**config.mk**
```make
export PLATFORM = ihp-sg13g2
export DESIGN_NAME = cpu_clk_ctrl_flat
export DESIGN_NICKNAME = d
export VERILOG_FILES = /design/src/rtl/cpu_clk_ctrl_pkg.sv /design/src/rtl/cpu_clk_ctrl_if.sv /design/src/rtl/cpu_clk_ctrl_btn_debounce.sv /design/src/rtl/cpu_clk_ctrl.sv /design/src/flat_wrapper.sv
export SDC_FILE = /design/constraint.sdc
export NUM_CORES = 1
export LEC_CHECK = 0
export ABC_AREA = 1
export BUFFER_PORTS_ARGS = -buffer_cell sg13g2_buf_1
export CORE_MARGIN = 20
export CORE_UTILIZATION = 62
export DETAILED_ROUTE_END_ITERATION = 10
export PLACE_DENSITY = 0.86
export SLEW_MARGIN = 15
export SYNTH_ARGS = -nofsm -noshare
export SYNTH_HDL_FRONTEND = slang
export SYNTH_SLANG_ARGS = --single-unit
```
**constraint.sdc**
```tcl
create_clock -name clk -period 8.85 [get_ports clk]
set_clock_uncertainty 0.1 [all_clocks]
set_input_delay 0.4425 -clock clk [delete_from_list [all_inputs] [get_ports clk]]
set_output_delay 0.4425 -clock clk [all_outputs]
set_load 0.02 [all_outputs]
```
**src/rtl/cpu_clk_ctrl_pkg.sv**
```systemverilog
// Shared definitions for the CPU clock-enable sequencer: state encodings and
// default divide / debounce parameters.
package cpu_clk_ctrl_pkg;

  typedef enum logic [1:0] {
    ST_IDLE   = 2'b00,
    ST_RUN    = 2'b01,
    ST_STEP   = 2'b10,
    ST_HALTED = 2'b11
  } clk_state_t;

  localparam int unsigned DIV0_DEF       = 10000;
  localparam int unsigned DIV1_DEF       = 1000000;
  localparam int unsigned DIV2_DEF       = 25000000;
  localparam int unsigned DIV3_DEF       = 1;
  localparam int unsigned CNT_W_DEF      = 26;
  localparam int unsigned DEB_CYCLES_DEF = 1000000;

endpackage

```
**src/rtl/cpu_clk_ctrl_if.sv**
```systemverilog
// Board/CPU-side signal bundle of the clock sequencer. The slave modport is the
// sequencer itself; the master modport is the board/CPU side driving it.
interface cpu_clk_ctrl_if;
  logic        run_sw;
  logic        step_btn;
  logic [1:0]  div_sel;
  logic        cpu_halt;
  logic        cpu_ce;
  logic        clk_sys;
  logic [1:0]  state;
  logic [31:0] cycle_cnt;

  modport slave (
    input  run_sw, step_btn, div_sel, cpu_halt,
    output cpu_ce, clk_sys, state, cycle_cnt
  );

  modport master (
    output run_sw, step_btn, div_sel, cpu_halt,
    input  cpu_ce, clk_sys, state, cycle_cnt
  );
endinterface

```
**src/rtl/cpu_clk_ctrl_btn_debounce.sv**
```systemverilog
// Push-button conditioner: 2-FF synchroniser, stability counter that accepts a new
// level after DEB_CYCLES consecutive differing samples, and a one-clk rise pulse.
module btn_debounce
  import cpu_clk_ctrl_pkg::*;
#(
  parameter int unsigned DEB_CYCLES = DEB_CYCLES_DEF
) (
  input  logic clk,
  input  logic rst_n,
  input  logic btn_raw,
  output logic level,
  output logic rise
);

  localparam int unsigned CW   = (DEB_CYCLES > 1) ? $clog2(DEB_CYCLES) : 1;
  localparam logic [CW-1:0] CMAX = CW'(DEB_CYCLES - 1);

  logic          sync1;
  logic          sync2;
  logic [CW-1:0] stab_cnt;

  always_ff @(posedge clk or negedge rst_n) begin
    if (!rst_n) begin
      sync1    <= 1'b0;
      sync2    <= 1'b0;
      stab_cnt <= '0;
      level    <= 1'b0;
      rise     <= 1'b0;
    end else begin
      sync1 <= btn_raw;
      sync2 <= sync1;
      rise  <= 1'b0;
      if (sync2 != level) begin
        if (stab_cnt == CMAX) begin
          level    <= sync2;
          stab_cnt <= '0;
          rise     <= sync2;
        end else begin
          stab_cnt <= stab_cnt + CW'(1);
        end
      end else begin
        stab_cnt <= '0;
      end
    end
  end

endmodule

```
**src/rtl/cpu_clk_ctrl.sv**
```systemverilog
// Run/step/halt sequencer producing a registered one-clk CPU clock enable, a
// display toggle and a count of issued enables.
module cpu_clk_ctrl
  import cpu_clk_ctrl_pkg::*;
#(
  parameter int unsigned DIV0       = DIV0_DEF,
  parameter int unsigned DIV1       = DIV1_DEF,
  parameter int unsigned DIV2       = DIV2_DEF,
  parameter int unsigned DIV3       = DIV3_DEF,
  parameter int unsigned CNT_W      = CNT_W_DEF,
  parameter int unsigned DEB_CYCLES = DEB_CYCLES_DEF
) (
  input  logic           clk,
  input  logic           rst_n,
  cpu_clk_ctrl_if.slave  bus
);

  localparam logic [CNT_W-1:0] LIM0 = CNT_W'(DIV0 - 1);
  localparam logic [CNT_W-1:0] LIM1 = CNT_W'(DIV1 - 1);
  localparam logic [CNT_W-1:0] LIM2 = CNT_W'(DIV2 - 1);
  localparam logic [CNT_W-1:0] LIM3 = CNT_W'(DIV3 - 1);

  clk_state_t       state_q, state_nx;
  logic             cpu_ce_q, ce_nx;
  logic             clk_sys_q;
  logic [31:0]      cycle_cnt_q;
  logic [CNT_W-1:0] div_cnt_q, div_cnt_nx;
  logic [CNT_W-1:0] lim;
  logic             deb_level, deb_rise, step_pulse;

  btn_debounce #(.DEB_CYCLES(DEB_CYCLES)) u_deb (
    .clk     (clk),
    .rst_n   (rst_n),
    .btn_raw (bus.step_btn),
    .level   (deb_level),
    .rise    (deb_rise)
  );

  // rise is only ever raised together with the debounced level going high
  assign step_pulse = deb_rise & deb_level;

  always_comb begin
    lim = LIM0;
    case (bus.div_sel)
      2'd0:    lim = LIM0;
      2'd1:    lim = LIM1;
      2'd2:    lim = LIM2;
      default: lim = LIM3;
    endcase
  end

  always_ff @(posedge clk or negedge rst_n) begin
    if (!rst_n) begin
      state_q     <= ST_IDLE;
      cpu_ce_q    <= 1'b0;
      clk_sys_q   <= 1'b0;
      cycle_cnt_q <= '0;
      div_cnt_q   <= '0;
    end else begin
      state_q     <= state_nx;
      cpu_ce_q    <= ce_nx;
      clk_sys_q   <= clk_sys_q ^ ce_nx;
      cycle_cnt_q <= cycle_cnt_q + {31'b0, ce_nx};
      div_cnt_q   <= div_cnt_nx;
    end
  end

  always_comb begin
    state_nx = state_q;
    case (state_q)
      ST_IDLE: begin
        if (bus.cpu_halt)    state_nx = ST_HALTED;
        else if (bus.run_sw) state_nx = ST_RUN;
        else if (step_pulse) state_nx = ST_STEP;
      end
      ST_RUN: begin
        if (bus.cpu_halt)     state_nx = ST_HALTED;
        else if (!bus.run_sw) state_nx = ST_IDLE;
      end
      ST_STEP:   state_nx = ST_IDLE;
      ST_HALTED: begin
        if (!bus.cpu_halt && !bus.run_sw) state_nx = ST_IDLE;
      end
      default:   state_nx = ST_IDLE;
    endcase
  end

  // Enable and divide counter are computed one cycle ahead so cpu_ce lands
  // together with the registered state.
  always_comb begin
    ce_nx      = 1'b0;
    div_cnt_nx = '0;
    case (state_q)
      ST_IDLE: ce_nx = !bus.cpu_halt && !bus.run_sw && step_pulse;
      ST_RUN: begin
        if (!bus.cpu_halt && bus.run_sw) begin
          if (div_cnt_q >= lim) ce_nx      = 1'b1;
          else                  div_cnt_nx = div_cnt_q + CNT_W'(1);
        end
      end
      default: ce_nx = 1'b0;
    endcase
  end

  assign bus.cpu_ce    = cpu_ce_q;
  assign bus.clk_sys   = clk_sys_q;
  assign bus.state     = state_q;
  assign bus.cycle_cnt = cycle_cnt_q;

endmodule

```
**src/flat_wrapper.sv**
```systemverilog
// flat-port wrapper written by rule: the top's interface ports become plain ports
module cpu_clk_ctrl_flat import cpu_clk_ctrl_pkg::*;
#(
  parameter int unsigned DIV0       = DIV0_DEF,
  parameter int unsigned DIV1       = DIV1_DEF,
  parameter int unsigned DIV2       = DIV2_DEF,
  parameter int unsigned DIV3       = DIV3_DEF,
  parameter int unsigned CNT_W      = CNT_W_DEF,
  parameter int unsigned DEB_CYCLES = DEB_CYCLES_DEF
)
  (clk, rst_n, bus_run_sw, bus_step_btn, bus_div_sel, bus_cpu_halt, bus_cpu_ce, bus_clk_sys, bus_state, bus_cycle_cnt);
  cpu_clk_ctrl_if bus_i ();
  input  logic clk;
  input  logic rst_n;
  input wire logic [$bits(bus_i.run_sw)-1:0] bus_run_sw;
  input wire logic [$bits(bus_i.step_btn)-1:0] bus_step_btn;
  input wire logic [$bits(bus_i.div_sel)-1:0] bus_div_sel;
  input wire logic [$bits(bus_i.cpu_halt)-1:0] bus_cpu_halt;
  output wire logic [$bits(bus_i.cpu_ce)-1:0] bus_cpu_ce;
  output wire logic [$bits(bus_i.clk_sys)-1:0] bus_clk_sys;
  output wire logic [$bits(bus_i.state)-1:0] bus_state;
  output wire logic [$bits(bus_i.cycle_cnt)-1:0] bus_cycle_cnt;
  assign bus_i.run_sw = bus_run_sw;
  assign bus_i.step_btn = bus_step_btn;
  assign bus_i.div_sel = bus_div_sel;
  assign bus_i.cpu_halt = bus_cpu_halt;
  assign bus_cpu_ce = bus_i.cpu_ce;
  assign bus_clk_sys = bus_i.clk_sys;
  assign bus_state = bus_i.state;
  assign bus_cycle_cnt = bus_i.cycle_cnt;
  cpu_clk_ctrl #(.DIV0(DIV0), .DIV1(DIV1), .DIV2(DIV2), .DIV3(DIV3), .CNT_W(CNT_W), .DEB_CYCLES(DEB_CYCLES)) u_core (.clk(clk), .rst_n(rst_n), .bus(bus_i));
endmodule
```
==> results of run 1 <==
[placed cells by master (no fill, tap or decap), types with 12 or more instances in the layout]
master,count
nand2_2,15
buf_1,59
a21oi_1,17
nor3_1,46
buf_8,16
nor2_1,75
nand2_1,54
nand3_1,12
dfrbpq_1,85
inv_1,76
[cell type report]
class | instances | area (µm²) | area share (%)
clock buffers | 17 | 392 | 4.92
clock inverters | 11 | 59.9 | 0.751
inverters | 66 | 361 | 4.53
multi-input cells | 284 | 2570 | 32.2
flip-flops and latches | 85 | 4160 | 52.2
repair buffers | 59 | 428 | 5.37
[flip-flops by register name, summed over array words and instances (netlist names)]
| name | count |
|---|---|
| u_core.bus.cpu_ce | 1 |
| u_core.div_cnt_q | 25 |
| u_core.u_deb.rise | 1 |
| u_core.u_deb.stab_cnt | 20 |
| u_core.u_deb.sync1 | 1 |
| u_core.bus.clk_sys | 1 |
| u_core.bus.cycle_cnt | 32 |
| u_core.bus.state | 2 |
| u_core.u_deb.level | 1 |
| u_core.u_deb.sync2 | 1 |
[power groups by stage]
stage          Combinational (W)  Clock, W  Sequential [W]
4_1_cts                0.0000300  0.000241        0.000528
2_1_floorplan          0.0000138         0        0.000536
6_report               0.0000298  0.000238        0.000528
3_3_place_gp           0.0000285         0        0.000533
3_5_place_dp           0.0000299         0        0.000533
5_1_grt                0.0000332  0.000256        0.000528
[cells by family after synthesis]
| family | Yosys count | share of synthesized area, % |
|---|---|---|
| compound gates | 30 | 3.95 |
| flops | 85 | 58.5 |
| simple gates | 233 | 27.9 |
| xor+xnor | 21 | 4.28 |
| buf+inv | 69 | 5.38 |
[worst max path at each step]
| stage | start | cells past startpoint | endpoint | slack [ps] |
|---|---|---|---|---|
| after floorplan | bus_div_sel[0] | 30 | u_core.bus.cycle_cnt[31] | 5430 |
| after global placement | bus_div_sel[1] | 31 | u_core.bus.cycle_cnt[31] | 4980 |
| after detailed placement | bus_div_sel[1] | 31 | u_core.bus.cycle_cnt[31] | 4700 |
| after CTS | u_core.div_cnt_q[0] | 30 | u_core.bus.cycle_cnt[31] | 5020 |
| after global routing | u_core.div_cnt_q[0] | 30 | u_core.bus.cycle_cnt[31] | 4610 |
| final | u_core.div_cnt_q[0] | 30 | u_core.bus.cycle_cnt[31] | 5000 |
[layer usage]
layer | up-vias | GRT usage (%)
Metal2 | 1373 | 20.7
Metal4 | 2 | 0.235
Metal1 | 1617 | -
Metal3 | 77 | 9.97
Metal5 | - | 0
[per-stage QoR]
stage | power (W) | instance area, µm² | worst slack (ps) | cells
floorplan | 0.000549 | 7110 | 5430 | 438
global placement | 0.000562 | 7520 | 4980 | 494
detailed placement | 0.000563 | 7520 | 4700 | 494
CTS | 0.000799 | 7970 | 5020 | 522
global route | 0.000817 | 7970 | 4610 | 522
finish | 0.000796 | 7970 | 5000 | 522
==> impl_metrics.tcl, run 1 <==
set metrics [dict create \
    fin_tns_setup_ps 0 \
    cp_num_buf_inv 0 \
    power_switching_share_pct 15.4 \
    routed_wirelength_um 11100 \
    antenna_found_initial 0 \
    cts.sinks 85 \
    dr_total_vias 3069 \
    ios 43 \
    syn_area_per_cell_um2 16.2 \
    synth_seq_cells 85 \
    postCtsSetupRepairBufs 0 \
    dr_wl_metal4_um 370 \
    hpwl_um 8590 \
    die-width_um 147 \
    grt_pass1_vias 3021 \
    clkTransAtPathRegs_ps 30 \
    drive_above_1_share_pct 8.43 \
    die_y_um 147 \
    period_share_pct 43.5 \
    cts-buffers-inserted 17 \
    holdPathEnd "u_core.u_deb.sync1" \
    crit_family "simple AND/OR/NAND/NOR gates" \
    clock_path_buffers 2 \
    fin_util_pct 73.3 \
    status "complete, but fails checks" \
    synth_most_common_cell "dfrbpq_1" \
    hold_buffers 0 \
    max-cap-violations 0 \
    cts_tree "done" \
    route.detailed.drc 0 \
    port_buffers 42 \
    cpPeakStageDelay_ps 320 \
    area_growth_pct 12.1 \
    nFillCells 455 \
    finalHoldViolations 0 \
    whs_path_depth 1 \
    yosysWarnings 1 \
    nWellTaps 0 \
    gp_congestion 0.504 \
    vdd_drop_max_uv 888 \
    power_density_nw_per_um2 99.8 \
    setup_viol 0 \
    fp-row-count 27 \
    crit_type "flop to flop" \
    wire_per_inst_um 21.3 \
    dr.max_layer_used "Metal5" \
    grt_pass1_wl_um 18400 \
    dr.pass1.iters 4 \
    synth_top_cell_by_area "dfrbpq_1" \
    drt_iter0_drc 160 \
    whs_ps 86.2 \
    hp-class "primary input to flop" \
    slew_violations 0 \
    reg2reg_depth 30 \
    synthFlopType "dfrbpq_1" \
    cp.arrival_ps 3960 \
    synth_top_area_share_pct 58.5 \
    yosysUniqueCellTypes 22 \
    crit_top_cell "nand2_2" \
    syn_area_um2 7110 \
    power.leakage_nw 228 \
    wl_metal3_um 4180 \
    violations "max-fanout violations" \
    rsz0062_at_grt "false" \
    rr_endpoint "u_core.bus.cycle_cnt[31]" \
    wl_metal2_um 6560 \
    antenna_cells 0 \
    layout.nets 520 \
    start_util_pct 65.4 \
    synth_fp_nets 445 \
    fmaxAchievable_mhz 260 \
    worstReg2RegStart "u_core.div_cnt_q[0]" \
    clock_power_share_pct 29.9 \
    pwr-share-comb_pct 3.8 \
    vias_per_cell 5.88 \
    synth_commonest_cells "dfrbpq_1, nor2_1, inv_1" \
    grt_max_degree 17 \
    fp.coreArea_um2 10900 \
    cp_slowest_cell "nand4_1" \
    seq_power_share_pct 66.4 \
    power.switching_w 0.000122 \
    synth_seq_area_share_pct 58.5 \
    fp.dieArea_um2 21600 \
    htreeDepth 4 \
    syn_inst 438 \
    required_ps 8970 \
    worst_pin_slew_ps 359 \
    min-delay-start "bus_step_btn" \
    cp-start-kind "flop" \
    cts_root_buf "buf_4" \
    grt.total_usage_pct 7.38 \
    cts_resized 0 \
    grt_overflow_total 0 \
    r2r_setup_slack_ps 5000 \
    slew_headroom_pct 85.7 \
    worst-path-max-fanout 6 \
    drtAntennaViolNets 0 \
    end_kind "flop" \
    clock_latency_ps 330 \
    synthTopCellsByArea "dfrbpq_1, nor2_1, nor3_1" \
    intPower_w 0.000673 \
    fanout_violations 1 \
    period_needed_ps 3850 \
]
Note: power is estimated with default switching activity, not from simulation.
==> inputs of run 2 (changes only) <==
- ABC_AREA: 1 -> 0
- CORE_UTILIZATION: 62 -> 58
- PLACE_DENSITY: 0.86 -> 0.8
- clock period: 8.85 -> 3.8 ns (I/O delays scaled with it)
==> run 2 against run 1 <==
  * The flow still finishes with violations (max-fanout violations)
  * Routed wire length increased by 4.6%
  * First-iteration DRC count decreased by 13%
  * Via count increased by 0.20%
  * Setup slack got worse by 3300 ps
  * Global-route usage decreased by 0.33 points
  * Sequential power increased by 130%
  * Clock power increased by 130%
  * Sequential share of layout area decreased by 2.3 points
  * Non-clock buffer count increased by 11
  * Critical path depth decreased by 21
  * Flip-flop and latch count unchanged
==> impl_metrics.tcl, run 2 <==
set metrics [dict create \
    gp_congestion 0.508 \
    vias_per_cell 6.33 \
    required_ps 3910 \
    whs_path_depth 3 \
    ios 43 \
    route.detailed.drc 0 \
    cts-buffers-inserted 17 \
    end_kind "flop" \
    start_util_pct 60.2 \
    violations "max-fanout violations" \
    setup_viol 0 \
    synthTopCellsByArea "dfrbpq_1, xnor2_1, nor2_1" \
    cts_tree "done" \
    fp-row-count 29 \
    worstReg2RegStart "u_core.div_cnt_q[12]" \
    cts.sinks 85 \
    grt_pass1_vias 3210 \
    whs_ps 0.622 \
    r2r_setup_slack_ps 1710 \
    slew_violations 0 \
    syn_area_per_cell_um2 18.5 \
    nWellTaps 0 \
    reg2reg_depth 9 \
    slew_headroom_pct 86.0 \
    synth_seq_area_share_pct 55.7 \
    drive_above_1_share_pct 3.91 \
    cpPeakStageDelay_ps 330 \
    worst-path-max-fanout 8 \
    dr_total_vias 3075 \
    rsz0062_at_grt "false" \
    period_share_pct 54.9 \
    synth_seq_cells 85 \
    min-delay-start "bus_cpu_halt" \
    holdPathEnd "u_core.bus.state[1]" \
    grt.total_usage_pct 7.04 \
    cp_slowest_cell "o21ai_1" \
    status "complete, but fails checks" \
    fp.coreArea_um2 12400 \
    crit_type "flop to flop" \
    cp_num_buf_inv 2 \
    clock_latency_ps 330 \
    drt_iter0_drc 140 \
    die-width_um 154 \
    max-cap-violations 0 \
    layout.nets 484 \
    syn_inst 403 \
    die_y_um 154 \
    cp.arrival_ps 2190 \
    cp-start-kind "flop" \
    hpwl_um 8710 \
    htreeDepth 4 \
    layoutNonFillerInstCount 486 \
    grt_pass1_wl_um 19500 \
    fmaxAchievable_mhz 479 \
    power.leakage_nw 302 \
    clkTransAtPathRegs_ps 30 \
    period_needed_ps 2090 \
    cp_cell_sequence "and2_1 -> a22oi_1 -> a221oi_1 -> a221oi_1 -> o21ai_1 -> buf_1 -> buf_1 -> nand4_1 -> xnor2_1" \
    dp_cells 455 \
    antenna_found_initial 0 \
    area_growth_pct 11.5 \
    yosysUniqueCellTypes 27 \
    finalHoldViolations 0 \
    grt_overflow_total 0 \
    wire_per_inst_um 23.9 \
    synth_top_area_share_pct 55.7 \
    register_area_um2 4160 \
    port_buffers 42 \
    nFillCells 572 \
    fp.dieArea_um2 23600 \
    layout_commonest_cell "dfrbpq_1" \
    dr.pass1.iters 4 \
    largest_reg_flops 32 \
    drtAntennaViolNets 0 \
    worst_pin_slew_ps 351 \
    crit_family "compound AO/OA/AOI/OAI gates" \
    antenna_cells 0 \
    rr_endpoint "u_core.bus.cycle_cnt[20]" \
    yosysWarnings 1 \
    synth_commonest_cells "dfrbpq_1, xnor2_1, nor2_1" \
    cts_root_buf "buf_4" \
    hp-class "primary input to flop" \
    synth_fp_nets 410 \
    syn_area_um2 7470 \
    routed_wirelength_um 11600 \
    fanout_violations 1 \
    cts_resized 0 \
    power_density_nw_per_um2 220 \
    synth_most_common_cell "dfrbpq_1" \
    vdd_drop_max_uv 4160 \
    layout.cells.most_common_list "dfrbpq_1, buf_1, xnor2_1" \
    multi_input_area_um2 3120 \
    synth_top_cell_by_area "dfrbpq_1" \
    clock_path_buffers 2 \
    grt_max_degree 17 \
    fin_tns_setup_ps 0 \
    synthFlopType "dfrbpq_1" \
]
## run 2: cell count changes in the layout (fill, tap and decap cells not counted), moves of 14 or more
cell     before  now
nand2_1      54   26
nor3_1       46    6
nand2_2      15    0
and3_1        0   14
inv_1        76   23
xnor2_1      10   55
nand4_1       5   22
nor2_1       75   52
## run 2: per-layer routing
metal   GRT usage, %  wire length, µm  vias to the layer above
Metal1             -                -                     1602
Metal2          18.3             6380                     1433
Metal3          10.8             5020                       40
Metal4             0              220                        0
Metal5             0                0                        -
## run 2: worst reg2reg max path, stage by stage, from the launching register on
cell and delay (ps):
dfrbpq_1 270, and2_1 160, a22oi_1 90, a221oi_1 160, a221oi_1 140, o21ai_1 330
buf_1 220, buf_1 190, nand4_1 170, xnor2_1 130
## run 2: worst max-delay path by stage
stage	startpoint	to	cells past startpoint
2_1_floorplan	u_core.div_cnt_q[0]	u_core.div_cnt_q[23]	8
3_3_place_gp	bus_div_sel[0]	u_core.bus.cycle_cnt[20]	10
3_5_place_dp	bus_div_sel[0]	u_core.bus.cycle_cnt[31]	10
4_1_cts	u_core.div_cnt_q[12]	u_core.bus.cycle_cnt[20]	9
5_1_grt	u_core.div_cnt_q[22]	u_core.bus.cycle_cnt[31]	9
6_report	u_core.div_cnt_q[12]	u_core.bus.cycle_cnt[20]	9
## run 2: final cells by class
cell class,count,area share [%]
Sequential cell,85,50.0
Multi-Input combinational cell,291,37.4
Timing Repair Buffer,70,6.42
Clock buffer,17,4.70
Inverter,12,0.784
Clock inverter,11,0.718
## run 2: power breakdown
| group | switching (W) | internal, W |
|---|---|---|
| clock network | 0.000230 | 0.000326 |
| logic | 0.0000348 | 0.0000165 |
| registers | 0.00000616 | 0.00122 |
## run 2: per-stage QoR
stage               cell area, µm²  util [%]  setup slack [ps]  total power (W)
floorplan                     7470         -              2150          0.00126
global placement              7830      63.1              1800          0.00128
detailed placement            7830      63.1              1660          0.00129
CTS                           8330      67.1              1760          0.00184
global route                  8330      67.1              1540          0.00188
finish                        8330      67.1              1710          0.00183
## run 2: what timing repair did
action	4_1_cts	5_1_grt
setup buffers	0	0
hold buffers	3	0
hold endpoints to repair	2	0
## run 2: cell families after synthesis
kind of cell | share of synthesized area, %
compound gates | 3.67
xor+xnor | 14.8
buf+inv | 2.55
flops | 55.7
mux | 0.243
simple gates | 23.0
